**config.mk**
```make
export PLATFORM = ihp-sg13g2
export DESIGN_NAME = adc_spi_reader
export DESIGN_NICKNAME = d
export VERILOG_FILES = /design/src/rtl/adc_pkg.sv /design/src/rtl/adc_sclk_gen.sv /design/src/rtl/adc_spi_reader.sv
export SDC_FILE = /design/constraint.sdc
export NUM_CORES = 1
export LEC_CHECK = 0
export ABC_AREA = 1
export BUFFER_PORTS_ARGS = -buffer_cell sg13g2_buf_2
export CAP_MARGIN = 20
export CELL_PAD_IN_SITES_DETAIL_PLACEMENT = 0
export CELL_PAD_IN_SITES_GLOBAL_PLACEMENT = 2
export CORE_UTILIZATION = 40
export DETAILED_ROUTE_END_ITERATION = 10
export GPL_TIMING_DRIVEN = 1
export PLACE_DENSITY = 0.86
export SLEW_MARGIN = 20
export SYNTH_ARGS = -nofsm -noshare
export SYNTH_HDL_FRONTEND = slang
export SYNTH_SLANG_ARGS = --single-unit
```
**constraint.sdc**
```tcl
create_clock -name clk -period 2 [get_ports clk]
set_clock_uncertainty 0.15 [all_clocks]
set_input_delay 0.3 -clock clk [delete_from_list [all_inputs] [get_ports clk]]
set_output_delay 0.3 -clock clk [all_outputs]
set_load 0.02 [all_outputs]
```
**src/rtl/adc_pkg.sv**
```systemverilog
// Shared types and MCP3202 framing constants for the ADC SPI reader.
package adc_pkg;

    typedef enum logic [2:0] {
        IDLE,
        CS_SETUP,
        SHIFT,
        CS_HOLD,
        WAIT
    } state_t;

    localparam int         ADC_BITS    = 12;
    localparam logic [4:0] FRAME_SCLKS = 5'd17;
    localparam logic [4:0] NULL_SCLK   = 5'd5;

    localparam logic CMD_START = 1'b1;
    localparam logic CMD_SGL   = 1'b1;
    localparam logic CMD_MSBF  = 1'b1;

    // DIN value driven during SCLK period idx (1-based); zero after the command.
    function automatic logic cmd_bit(input logic [4:0] idx, input logic odd);
        case (idx)
            5'd1:    return CMD_START;
            5'd2:    return CMD_SGL;
            5'd3:    return odd;
            5'd4:    return CMD_MSBF;
            default: return 1'b0;
        endcase
    endfunction

endpackage

```
**src/rtl/adc_sclk_gen.sv**
```systemverilog
// SCLK half-period timer: tick marks the last clk of each half-period,
// rise/fall flag the clk on which adc_sclk toggles.
module adc_sclk_gen #(
    parameter int CLK_DIV = 25
) (
    input  logic clk,
    input  logic rst_n,
    input  logic en,
    input  logic sclk_en,
    output logic sclk,
    output logic tick,
    output logic rise,
    output logic fall
);

    localparam int CW = $clog2(CLK_DIV);

    logic [CW-1:0] cnt;

    assign tick = en && (cnt == CW'(CLK_DIV - 1));
    assign rise = sclk_en && tick && !sclk;
    assign fall = sclk_en && tick && sclk;

    always_ff @(posedge clk or negedge rst_n) begin
        if (!rst_n) begin
            cnt  <= '0;
            sclk <= 1'b0;
        end else begin
            if (!en || tick) cnt <= '0;
            else             cnt <= cnt + 1'b1;

            if (!sclk_en)  sclk <= 1'b0;
            else if (tick) sclk <= ~sclk;
        end
    end

endmodule

```
**src/rtl/adc_spi_reader.sv**
```systemverilog
// Periodic MCP3202 single-ended conversion reader (SPI mode 0,0).
// Frame: CS setup, 17 SCLK periods, CS hold; result published on CS release.
module adc_spi_reader
    import adc_pkg::*;
#(
    parameter int CLK_DIV       = 25,
    parameter int SAMPLE_PERIOD = 50000,
    parameter int CHANNEL       = 0
) (
    input  logic                clk,
    input  logic                rst_n,
    output logic                adc_cs_n,
    output logic                adc_sclk,
    output logic                adc_mosi,
    input  logic                adc_miso,
    output logic [ADC_BITS-1:0] adc_data,
    output logic                data_valid,
    output logic                busy
);

    localparam int   TW  = $clog2(SAMPLE_PERIOD + 1);
    localparam int   WW  = $clog2(2 * CLK_DIV);
    localparam logic ODD = (CHANNEL != 0);

    state_t              state, state_nxt;
    logic [4:0]          bit_idx;
    logic [WW-1:0]       wait_cnt;
    logic [TW-1:0]       timer;
    logic [ADC_BITS-1:0] shreg;

    logic tick, rise, fall;
    logic gen_en, sclk_en;
    logic cs_n_nxt, mosi_nxt;
    logic start, load, shift_in, idx_load, idx_inc;
    logic timer_exp, wait_done;

    // Count-down timer: zero means a new frame may start, so reset leaves it expired.
    assign timer_exp = (timer == '0);
    // WAIT plus the single IDLE cycle give exactly 2*CLK_DIV clks of CS high.
    assign wait_done = (wait_cnt == WW'(2 * CLK_DIV - 2));
    assign busy      = ~adc_cs_n;

    adc_sclk_gen #(.CLK_DIV(CLK_DIV)) u_sclk_gen (
        .clk     (clk),
        .rst_n   (rst_n),
        .en      (gen_en),
        .sclk_en (sclk_en),
        .sclk    (adc_sclk),
        .tick    (tick),
        .rise    (rise),
        .fall    (fall)
    );

    always_ff @(posedge clk or negedge rst_n) begin
        if (!rst_n) state <= IDLE;
        else        state <= state_nxt;
    end

    always_comb begin
        state_nxt = state;
        case (state)
            IDLE:     if (timer_exp)                       state_nxt = CS_SETUP;
            CS_SETUP: if (tick)                            state_nxt = SHIFT;
            SHIFT:    if (fall && bit_idx == FRAME_SCLKS)  state_nxt = CS_HOLD;
            CS_HOLD:  if (tick)                            state_nxt = WAIT;
            WAIT:     if (wait_done)                       state_nxt = IDLE;
            default:                                       state_nxt = IDLE;
        endcase
    end

    always_comb begin
        gen_en   = (state == CS_SETUP) || (state == SHIFT) || (state == CS_HOLD);
        sclk_en  = (state == SHIFT);
        cs_n_nxt = adc_cs_n;
        mosi_nxt = adc_mosi;
        start    = 1'b0;
        load     = 1'b0;
        shift_in = 1'b0;
        idx_load = 1'b0;
        idx_inc  = 1'b0;
        case (state)
            IDLE: if (timer_exp) begin
                start    = 1'b1;
                cs_n_nxt = 1'b0;
                mosi_nxt = CMD_START;
            end
            CS_SETUP: if (tick) begin
                idx_load = 1'b1;
                mosi_nxt = cmd_bit(5'd1, ODD);
            end
            SHIFT: begin
                shift_in = rise && (bit_idx > NULL_SCLK);
                if (fall) begin
                    idx_inc  = 1'b1;
                    mosi_nxt = cmd_bit(bit_idx + 5'd1, ODD);
                end
            end
            CS_HOLD: if (tick) begin
                cs_n_nxt = 1'b1;
                load     = 1'b1;
            end
            default: ;
        endcase
    end

    always_ff @(posedge clk or negedge rst_n) begin
        if (!rst_n) begin
            adc_cs_n   <= 1'b1;
            adc_mosi   <= 1'b0;
            adc_data   <= '0;
            data_valid <= 1'b0;
            shreg      <= '0;
            timer      <= '0;
            wait_cnt   <= '0;
            bit_idx    <= '0;
        end else begin
            adc_cs_n   <= cs_n_nxt;
            adc_mosi   <= mosi_nxt;
            data_valid <= load;
            if (load)     adc_data <= shreg;
            if (shift_in) shreg    <= {shreg[ADC_BITS-2:0], adc_miso};

            if (start)               timer <= TW'(SAMPLE_PERIOD - 1);
            else if (!timer_exp)     timer <= timer - 1'b1;

            if (state != WAIT) wait_cnt <= '0;
            else               wait_cnt <= wait_cnt + 1'b1;

            if (idx_load)     bit_idx <= 5'd1;
            else if (idx_inc) bit_idx <= bit_idx + 5'd1;
        end
    end

endmodule
```
# --- Word-level counts from Yosys, hierarchy flattened ---
# Cells that the tools add are included.
word_totals:
  ff_bits: 63
  input_bits: 3
  out_inout_bits: 17
  elab_cells: 86
op_classes:
  n_addsub: 4
  order_cmp: 1
  n_eq_ne: 19
  muxes: 29
  bitwise: 2
  reduce_logical: 20
ops:
  columns: ["operator", "n"]
  rows:
  - ["$mux W16", 2]
  - ["$logic_not A16 Y1", 1]
  - ["$sub A16 B1 Y16 const B", 1]
  - ["$mux W1", 15]
  - ["$mux W3", 5]
  - ["$mux W5", 3]
  - ["$pmux W3 S5", 1]
  - ["$ne A2 B2 Y1 const B", 6]
  - ["$add A5 B1 Y5 const B", 2]
  - ["$eq A5 B5 Y1 const B", 2]
  - ["$add A6 B1 Y6 const B", 1]
  - ["$eq A3 B2 Y1 const B", 2]
  - ["$eq A6 B6 Y1 const B", 1]
  - ["$logic_and A1 B1 Y1", 6]
  - ["$mux W6", 1]
  - ["$eq A5 B1 Y1 const B", 1]
  - ["$eq A5 B2 Y1 const B", 1]
  - ["$eq A5 B3 Y1 const B", 1]
  - ["$gt A5 B3 Y1 const B", 1]
  - ["$reduce_and A5 Y1", 1]
  - ["$ne A2 B1 Y1 const B", 2]
  - ["$reduce_and A4 Y1", 1]
  - ["$reduce_bool A2 Y1", 2]
  - ["$eq A3 B1 Y1 const B", 1]
  - ["other kinds (11)", 15]

# --- Logic depth before layout (Yosys ltp) ---
# Gate-level depths: netlist of the first run.
logic_depth:
  ltp_word: 10
  ltp_mapped: 10
  mapped_depth_nobuf: 10

# --- Hierarchy ---
# Synthesis of the first run repeated with hierarchy kept, for this count alone.
unflattened:
  hier_cells: 305
  area_unflattened_um2: 5045.8
by_module_without_submodules:
  columns: ["module", "instances", "cells_each", "area_each_um2", "seq_area_each_um2"]
  rows:
  - ["adc_spi_reader", 1, 270, 4505.1, 2792.4]
  - ["adc_sclk_gen", 1, 35, 540.7, 293.9]

# --- Worst setup path before layout of the first run ---
# Ideal clock, no wire load.
synth_timing:
  kind: "flip-flop to flip-flop"
  startpoint: "register timer[0]"
  endpoint: "register timer[3]"
  setup_ps: 125
  arrival_time_ps: 1396
  t_required_ps: 1725
  path_slack_ps: 329
  stages_incl_launch_ff: 11
  n_path_buf: 0
  period_less_slack_ps: 1671
  path_cell_list: "dfrbpq_1 > nor2_2 > nand3_1 > nor3_2 > nand4_1 > nor3_2 > nand4_1 > nor2_2 > inv_2 > nand2_1 > xnor2_1"
synth_via:
  elab_chain_cells: 4
  elab_cells_between_ends: 7
  cone_classes: "1 x add/sub; 1 x eq/ne; 4 x mux; 1 x reduce/logical"
synth_rtl:
  columns: ["item", "line", "text"]
  rows:
  - ["start: declaration", "adc_spi_reader.sv:28", "logic [TW-1:0] timer;"]
  - ["start signal: assignment", "adc_spi_reader.sv:123", "if (start) timer <= TW'(SAMPLE_PERIOD - 1);"]
  - ["start signal: assignment", "adc_spi_reader.sv:124", "else if (!timer_exp) timer <= timer - 1'b1;"]
  - ["branches (longest 4 deep; another with $sub A16 B1 Y16)", null, null]
# Several ways; the timed one is not identified. The select of a mux whose other input is x is not followed.
# A chain may end at the register's enable or synchronous reset.

# --- Final worst setup path of the first run ---
layout_timing:
  startpoint: "register timer[2]"
  endpoint: "register timer[3]"
# The elaborated chain is that of the path after synthesis.

==> reports/metrics.yaml, run 1 <==
status: "finished with violations"
violations: "fanout limit"
critPathCapture: "timer[3]$_DFFE_PN0P_"
synth_flop_cell: "dfrbpq_1"
pre_cts_ws_ps: 173
die_h_um: 147
powerDensity_mw_per_mm2: 457
yosysSeqAreaShare: 0.618
vias: 2037
drv_cap: 0
dieArea_mm2: 0.0215
drive_gt1_frac: 0.115
taps: 0
drt-pass1-iter-count: 4
clkSinkCount: 63
worst_ep_arrival_time_ps: 1860
drt-total-wl_um: 7110
worst_pin_slew_ps: 254
place_congestion: 0.444
cts_tree: "built"
htreeDepth: 4
critPathCaptureType: "register"
cellLeakagePower_nw: 430
cp_max_fo: 5
grt_pass1_vias: 2146
setup_viol: 0
clkSlewWorstSetupHoldPaths_ps: 30
finalCritPeriodShare: 0.906
ios: 20
ff_latch_area_mm2: 0.00309
core_area_mm2: 0.0122
syn2layout_area_growth_pct: 14.3
min_path_type: "input port to register"
rrSetupSlack_ps: 190
io_buffers: 19
first_iter_violations: 84
grt_antenna_before_repair: 0
power_w: 0.00261
syn_avg_cell_area_um2: 16.7
wire_per_inst_um: 19.9
netlist_area_mm2: 0.00500
grt.total_usage: 0.0496
grt-ovfl-total: 0
clock_latency_ps: 320
ys_ff_latch: 63
utilization: 0.468
antenna_left: 0
critPathRequiredTime_ps: 2050
critPathLaunchType: "register"
place_hpwl_um: 5410
clockBufferDepth: 2
ir_drop_uv: 3230
syn_nets: 303
synth_cells: 300
hold_buffers: 0
max_freq_ghz: 0.552
dieWidth_um: 147
crit_start: "timer[2]$_DFFE_PN0P_"
grt_pass1_wl_um: 12100
clock-root-buffer: "buf_4"
drv_fanout: 1
max_slew_margin: 0.899
netlist-cell-type-count: 22
r2r-end: "timer[3]$_DFFE_PN0P_"
drc: 0
row_count: 29
ff2ff_path_depth: 11
fillCellCount: 747
num_antenna_cells: 0
grt_max_degree: 17
layout_min_cycle_time_ps: 1810
critPathKind: "register to register"
finalHoldViolCount: 0
timing.rr.start: "timer[2]$_DFFE_PN0P_"
slew_violations: 0
cts_buffers: 17
setup_ws_ps: 188
nets: 361
multiInputGateArea_mm2: 0.00161
start_util: 0.409
yosysWarnings: 1
vias_per_cell: 5.71
## power by group
part           total (W)  internal (W)  switching [W]
logic          0.0000222    0.00000446      0.0000177
registers        0.00166       0.00166    0.000000264
clock network   0.000933      0.000602       0.000330
## sequential cells by signal, summed over array words and instances (netlist names)
signal,cells
adc_mosi,1
data_valid,1
adc_data,12
bit_idx,5
adc_cs_n,1
state,3
u_sclk_gen.sclk,1
u_sclk_gen.cnt,5
timer,16
wait_cnt,6
shreg,12
## area by class of cell
type | instances | area share
clock buffers | 17 | 0.0686
clock inverters | 1 | 0.000953
inverters | 48 | 0.0461
multi-input cells | 184 | 0.282
flip-flops and latches | 63 | 0.540
repair buffers | 44 | 0.0619
## timing repair
action / 4_1_cts / 5_1_grt
setup endpoints to repair: 0 / 2
resized for setup: 0 / 0
setup buffers: 0 / 2
## how the worst min path moves through the flow
stage | startpoint | to | slack (ps) | cells past startpoint
detailed placement | wait_cnt[0]$_DFF_PN0_ | wait_cnt[0]$_DFF_PN0_ | 110 | 1
global placement | u_sclk_gen.cnt[0]$_DFF_PN0_ | u_sclk_gen.cnt[0]$_DFF_PN0_ | 110 | 1
finish | adc_miso | shreg[0]$_DFFE_PN0P_ | 30 | 2
floorplan | u_sclk_gen.cnt[0]$_DFF_PN0_ | u_sclk_gen.cnt[0]$_DFF_PN0_ | 100 | 1
CTS | adc_miso | shreg[0]$_DFFE_PN0P_ | 20 | 2
global route | adc_miso | shreg[0]$_DFFE_PN0P_ | 10 | 2
## cells in the mapped netlist, types with 3 or more instances
| library cell | instances | area, µm² |
|---|---|---|
| nand2_1 | 44 | 319 |
| o21ai_1 | 26 | 236 |
| inv_1 | 47 | 256 |
| a21oi_1 | 23 | 209 |
| nand3_1 | 5 | 45.4 |
| dfrbpq_1 | 63 | 3090 |
| nor2_1 | 42 | 305 |
| nand4_1 | 9 | 98.0 |
| xnor2_1 | 4 | 58.1 |
| nand2b_1 | 3 | 27.2 |
| nor3_1 | 13 | 118 |
| buf_1 | 5 | 36.3 |
## through the flow
stage | hold WS (ps) | cells | instance area [µm²] | setup TNS, ps
after global placement | 111 | 337 | 5300 | 0
after detailed placement | 108 | 337 | 5300 | 0
final | 31.4 | 357 | 5710 | 0
after floorplan | 95.5 | 300 | 5000 | 0
after CTS | 22.0 | 355 | 5700 | 0
after global routing | 12.1 | 357 | 5710 | -21.4
## kinds of logic after synthesis
family | share of synthesized area
and+or+nand+nor | 0.204
DFF | 0.618
buffers and inverters | 0.0599
AOI/OAI and AO/OA | 0.0962
xor gates and xnor gates | 0.0145
muxes | 0.00726
## metal layers
layer   vias up  share of wire  routed length (µm)  track usage
Metal1     1133              -                   -            -
Metal2      893           0.57                4060        0.128
Metal3       11           0.42                2990       0.0768
Metal4        0         0.0080                  57            0
Metal5        -              0                   0            0
## placed cells by master, fill, tap and decap left out
| master | netlist | routed |
|---|---|---|
| nor2_2 | 2 | 2 |
| xor2_1 | 1 | 1 |
| a21oi_1 | 23 | 23 |
| a21o_1 | 2 | 2 |
| nand2_1 | 44 | 44 |
| nor2b_1 | 2 | 2 |
| nor3_2 | 2 | 2 |
| dfrbpq_1 | 63 | 63 |
| nand3_1 | 5 | 5 |
| inv_1 | 47 | 48 |
| nand4_1 | 9 | 9 |
| a22oi_1 | 1 | 1 |
| inv_2 | 1 | 1 |
| buf_1 | 5 | 25 |
| nand2b_1 | 3 | 3 |
| nor4_1 | 1 | 1 |
| mux2_1 | 2 | 2 |
| nor3_1 | 13 | 13 |
| xnor2_1 | 4 | 4 |
| buf_8 | 0 | 16 |
| o21ai_1 | 26 | 26 |
| buf_2 | 0 | 19 |
| nor2_1 | 42 | 42 |
| buf_4 | 0 | 1 |
| and3_1 | 2 | 2 |
## worst max-delay path, stage by stage (launching register included)
cell and delay (ps):
dfrbpq_1 190, nor2_1 100, nand3_1 130, nor3_2 140
nand4_1 210, nor3_2 140, nand4_1 180, buf_1 130
nor2_2 120, inv_2 50, nand2_1 60, xnor2_1 90
(Power assumes the default switching activity.)
==> run 2: changes to the inputs <==
Settings changed: CORE_UTILIZATION 40 to 43, MAX_ROUTING_LAYER set to Metal4, PLACE_DENSITY 0.86 to 0.91, SETUP_SLACK_MARGIN set to 0.3.
Clock period 2 ns to 2.1 ns, I/O delays scaled along.
==> run 2 against run 1 <==
  * The flow still finishes with violations (fanout limit)
  * Count of clock-buffer cells in the layout unchanged
  * Final area up 1.5%
  * First-iteration DRC count up 42%
  * Critical path type unchanged
  * Highest routed layer unchanged
==> reports/metrics.yaml, run 2 (synthesis results as in run 1) <==
syn2layout_area_growth_pct: 16.0
max_slew_margin: 0.852  # -0.0470
finalCritPeriodShare: 0.774  # -0.132
tns_ps: 0  # unchanged
layout_min_cycle_time_ps: 1630  # -186 ps
final_common_cell: "dfrbpq_1"
grt_pass1_wl_um: 12200  # +0.71%
max_freq_ghz: 0.615  # +11%
hold_buffers: 0  # unchanged
fillCellCount: 656  # -12%
hold_depth: 2  # unchanged
cts_buffers: 17  # unchanged
top_register: "timer"
ff_latch_area_mm2: 0.00309  # unchanged
rrSetupSlack_ps: 470  # +290 ps
wire_per_inst_um: 20.1  # +0.68%
drc: 0  # unchanged
cpPeakStageDelay_ps: 190  # -20 ps
drv_cap: 0  # unchanged
grt_max_degree: 17  # unchanged
slowest_stage: "dfrbpq_1"
clockBufferDepth: 2  # unchanged
cellLeakagePower_nw: 380  # -12%
setup_viol: 0  # unchanged
drv_fanout: 1  # unchanged
taps: 0  # unchanged
multiInputGateArea_mm2: 0.00162  # +0.45%
r2r-end: "timer[3]$_DFFE_PN0P_"
drive_gt1_frac: 0.126  # +0.0108
row_count: 28  # -3.4%
dieArea_mm2: 0.0204  # -5.3%
pre_cts_ws_ps: 200  # +27.2 ps
place_hpwl_um: 5490  # +1.5%
min-delay-start: "adc_miso"
ir_drop_uv: 5080  # +57%
htreeDepth: 4  # unchanged
critPathKind: "register to register"
slew_violations: 0  # unchanged
utilization: 0.509  # +0.0414
critPathRequiredTime_ps: 2150  # +100 ps
vias_per_cell: 5.67  # -0.64%
nets: 370  # +2.5%
clkSlewWorstSetupHoldPaths_ps: 30  # about the same
stdcell_count: 366  # +2.5%
timing.rr.start: "timer[0]$_DFFE_PN0P_"
dieWidth_um: 143  # -2.7%
min_path_type: "input port to register"
violations: "fanout limit"
grt_antenna_before_repair: 0  # unchanged
start_util: 0.439  # +0.0298
worst_pin_slew_ps: 372  # +118 ps
clock-root-buffer: "buf_4"
worst_ep_arrival_time_ps: 1670  # -190 ps
num_antenna_cells: 0  # unchanged
finalHoldViolCount: 0  # unchanged
fin_hold_ws_ps: 41.3  # +9.88 ps
first_iter_violations: 119  # +42%
status: "finished with violations"
ios: 20  # unchanged
critPathCaptureType: "register"
cts_tree: "built"
grt.total_usage: 0.0750  # +0.0254
dp_cells: 336  # -0.30%
clock_latency_ps: 330  # about the same
grt-ovfl-total: 0  # unchanged
die_h_um: 143  # -2.7%
path_cells: "nor2_2, nand3_1, nor3_2, nand4_1, nor3_2, nand4_1, buf_2, nor2_2, inv_2, nand2_1, xnor2_1"
vias: 2075  # +1.9%
place_congestion: 0.544  # +23%
drt-total-wl_um: 7340  # +3.2%
min_to: "shreg[0]$_DFFE_PN0P_"
drt-pass1-iter-count: 4  # unchanged
rsz0062_at_grt: "no"
critPathLaunchType: "register"
clkSinkCount: 63  # unchanged
powerDensity_mw_per_mm2: 431  # -5.8%
setup_ws_ps: 474  # +286 ps
core_area_mm2: 0.0114  # -6.8%
antenna_left: 0  # unchanged
reg_top3: "timer x16, adc_data x12, shreg x12"
final_cell_mix: "dfrbpq_1, inv_1, nand2_1"
largest_reg_flops: 16  # unchanged
ff2ff_path_depth: 11  # unchanged
grt_pass1_vias: 2172  # +1.2%
cp_max_fo: 4  # -1
io_buffers: 19  # unchanged
==> run 2: area by class of cell <==
type                       instances  area share
multi-input combinational        184       0.279
clock buffer                      17      0.0676
clock inverter                     1    0.000939
sequential                        63       0.533
inverter                          48      0.0454
timing repair buffer              53      0.0742
==> run 2: power by group <==
group	switching, W	internal, W	total [W]
clock	0.000323	0.000574	0.000898
combinational	0.0000166	0.00000478	0.0000214
sequential	0.000000250	0.00158	0.00158
==> run 2: worst max path at each step <==
stage | startpoint | slack, ps | to | depth (start not counted)
after floorplan | timer[0]$_DFFE_PN0P_ | 430 | timer[3]$_DFFE_PN0P_ | 10
after global placement | timer[2]$_DFFE_PN0P_ | 260 | adc_mosi$_DFFE_PN0P_ | 10
after detailed placement | timer[0]$_DFFE_PN0P_ | 200 | adc_mosi$_DFFE_PN0P_ | 10
after CTS | timer[0]$_DFFE_PN0P_ | 330 | state[0]$_DFFE_PN0P_ | 11
after global routing | timer[0]$_DFFE_PN0P_ | 290 | timer[3]$_DFFE_PN0P_ | 11
final | timer[0]$_DFFE_PN0P_ | 470 | timer[3]$_DFFE_PN0P_ | 11
==> run 2: per-stage QoR <==
step           power [W]  cell area, µm²
3_5_place_dp     0.00162            5290
6_report         0.00250            5800
5_1_grt          0.00258            5800
4_1_cts          0.00252            5710
3_3_place_gp     0.00162            5290
2_1_floorplan    0.00160            5000
==> run 2: routing by layer <==
metal	vias to the layer above	share of wire	GRT usage	wire, µm
Metal3	12	0.42	0.0868	3110
Metal4	0	0.016	0	118
Metal1	1158	-	-	-
Metal5	-	0	-	0
Metal2	905	0.56	0.135	4110
==> run 2: worst max-delay path: cells and delay by family (launching register included) <==
kind	cells	cell delay [ps]
AND/OR/NAND/NOR	8	900
XOR/XNOR	1	90
flip-flops	1	190
buffers and inverters	2	160
==> run 2: repair_timing <==
item	CTS	global route
setup buffers	2	10
setup endpoints to repair	9	28
resized for setup	0	2
pin swaps	1	7
==> run 3: changes to the inputs <==
Settings changed: CORE_UTILIZATION 43 to 40, PLACE_DENSITY 0.91 to 0.86.
Clock period 2.1 ns to 1.5 ns, I/O delays scaled along.
==> run 3 against run 2 <==
  * The flow finishes with violations (fanout limit, setup timing)
  * Final cell count up 12%
  * Count of clock-buffer cells in the layout up 14
  * Worst setup slack worse by 530 ps
  * Die area up 5.6%
  * Via count up 7.7%
  * Register-to-register slack worse by 530 ps
  * Fmax up 4.4%
  * Core utilization up 1.0 points
  * Critical path depth unchanged
  * Largest power group unchanged
==> reports/metrics.yaml, run 3 (synthesis results as in run 1) <==
status: "finished with violations"
violations: "fanout limit, setup timing"
r2r-end: "adc_cs_n$_DFFE_PN1P_"
rsz0062_at_grt: "yes"
largest_reg_flops: 16  # unchanged
drc: 0  # unchanged
power_w: 0.00364  # +46%
critPathCaptureType: "register"
drive_gt1_frac: 0.220  # +0.0938
cellLeakagePower_nw: 398  # +4.7%
clock_latency_ps: 330  # about the same
drv_cap: 0  # unchanged
vias: 2234  # +7.7%
pre_cts_ws_ps: -46.7  # -246 ps
dieWidth_um: 147  # +2.8%
sequentialPowerShare: 0.607  # -0.025
nets: 400  # +8.1%
grt_antenna_before_repair: 0  # unchanged
ios: 20  # unchanged
drt-total-wl_um: 7850  # +6.9%
finalHoldViolCount: 0  # unchanged
place_congestion: 0.547  # +0.48%
htreeDepth: 4  # unchanged
swShare: 0.141  # +0.00462
slew_violations: 0  # unchanged
dieArea_mm2: 0.0215  # +5.6%
powerDensity_mw_per_mm2: 574  # +33%
clockBufferDepth: 2  # unchanged
ir_drop_uv: 11600  # +130%
layout_min_cycle_time_ps: 1560  # -68.0 ps
timing.rr.start: "timer[0]$_DFFE_PN0P_"
final_cell_mix: "buf_1, dfrbpq_1, inv_1"
cp_max_fo: 3  # -1
start_util: 0.409  # -0.0298
max_slew_margin: 0.903  # +0.0513
taps: 0  # unchanged
top_register: "timer"
final_common_cell: "buf_1"
pwr-share-comb: 0.009  # about the same
worst_ep_arrival_time_ps: 1610  # -60 ps
intPower_w: 0.00313  # +45%
grt_pass1_wl_um: 13200  # +8.0%
drt-pass1-iter-count: 4  # unchanged
critPathKind: "register to register"
antenna_left: 0  # unchanged
dp_cells: 349  # +3.9%
clkSlewWorstSetupHoldPaths_ps: 30  # about the same
die_h_um: 147  # +2.8%
clock-root-buffer: "buf_4"
drv_fanout: 1  # unchanged
num_antenna_cells: 0  # unchanged
reg_top3: "timer x16, adc_data x12, shreg x12"
ff2ff_path_depth: 11  # unchanged
grt_max_degree: 17  # unchanged
first_iter_violations: 141  # +18%
critPathRequiredTime_ps: 1550  # -600 ps
grt-ovfl-total: 0  # unchanged
row_count: 29  # +3.6%
vias_per_cell: 5.45  # -3.9%
core_area_mm2: 0.0122  # +7.3%
fin_hold_ws_ps: 85.3  # +44.0 ps
clkPwrFrac: 0.384  # +0.025
finalCritPeriodShare: 1.04  # +0.264
critPathLaunchType: "register"
place_hpwl_um: 5430  # -1.1%
io_buffers: 19  # unchanged
worst_pin_slew_ps: 243  # -129 ps
clkSinkCount: 63  # unchanged
cts_buffers: 17  # unchanged
syn2layout_area_growth_pct: 26.9
wire_per_inst_um: 19.1  # -4.6%
max_freq_ghz: 0.642  # +4.4%
grt.total_usage: 0.0759  # +0.000903
min_path_type: "input port to asynchronous set/reset pin"
setup_viol: 16  # +16
cts_tree: "built"
setup_ws_ps: -58.3  # -532 ps
p_sw_w: 0.000513  # +51%
stdcell_count: 410  # +12%
grt_pass1_vias: 2277  # +4.8%
fillCellCount: 709  # +8.1%
rrSetupSlack_ps: -60  # -530 ps
-- run 3: cell types whose count changed in the layout (fill, tap and decap cells not counted), sizes merged --
cell,change
buf,+43
dlygate4sd3,+1
-- run 3: final cells by class --
cell class | instances | area [µm²] | area share
Inverter | 48 | 276 | 0.0435
Clock inverter | 1 | 5.44 | 0.000858
Multi-Input combinational cell | 184 | 1680 | 0.265
Clock buffer | 31 | 494 | 0.0778
Sequential cell | 63 | 3100 | 0.489
Timing Repair Buffer | 83 | 791 | 0.125
-- run 3: power groups by stage --
stage,Combinational (W),Clock [W],Sequential (W)
2_1_floorplan,0.00000109,0,0.00223
3_3_place_gp,0.0000321,0,0.00223
3_5_place_dp,0.0000326,0,0.00223
4_1_cts,0.0000341,0.00143,0.00221
6_report,0.0000331,0.00140,0.00221
5_1_grt,0.0000371,0.00152,0.00221
-- run 3: routing by layer --
layer	wire, µm	vias to the layer above	part of all wire	GRT usage
Metal1	-	1225	-	-
Metal2	4390	968	0.56	0.148
Metal3	3210	41	0.41	0.0790
Metal4	241	0	0.031	0
Metal5	0	-	0	-
-- run 3: worst max-delay path by stage --
stage	start	end	slack (ps)
after global placement	timer[2]$_DFFE_PN0P_	state[1]$_DFFE_PN0P_	3
final	timer[0]$_DFFE_PN0P_	adc_cs_n$_DFFE_PN1P_	-60
after CTS	timer[0]$_DFFE_PN0P_	timer[3]$_DFFE_PN0P_	-8
after floorplan	timer[0]$_DFFE_PN0P_	timer[3]$_DFFE_PN0P_	-170
after global routing	timer[2]$_DFFE_PN0P_	timer[9]$_DFFE_PN0P_	-210
after detailed placement	timer[2]$_DFFE_PN0P_	state[0]$_DFFE_PN0P_	-50
-- run 3: timing repair --
action	4_1_cts	5_1_grt
setup buffers	20	8
hold buffers	1	0
resized for setup	26	14
endpoints found under the setup margin	49	48
hold endpoints to repair	1	0
cloned	0	0
pin swaps	6	3
-- run 3: through the flow --
stage          utilization  cell area [µm²]  TNS [ps]
6_report             0.520             6340      -510
5_1_grt              0.520             6340     -3710
4_1_cts              0.509             6220     -12.0
3_5_place_dp         0.445             5430      -313
3_3_place_gp         0.445             5430         0
2_1_floorplan            -             5050     -1660
-- run 3: critical path, stage by stage, from the launching register on --
cell,delay [ps]
dfrbpq_2,180
nor2_2,60
nand3_1,130
nor3_2,120
nand4_1,160
nor3_2,120
nand4_1,130
buf_2,120
buf_2,90
inv_2,50
nand2_2,70
o21ai_1,40
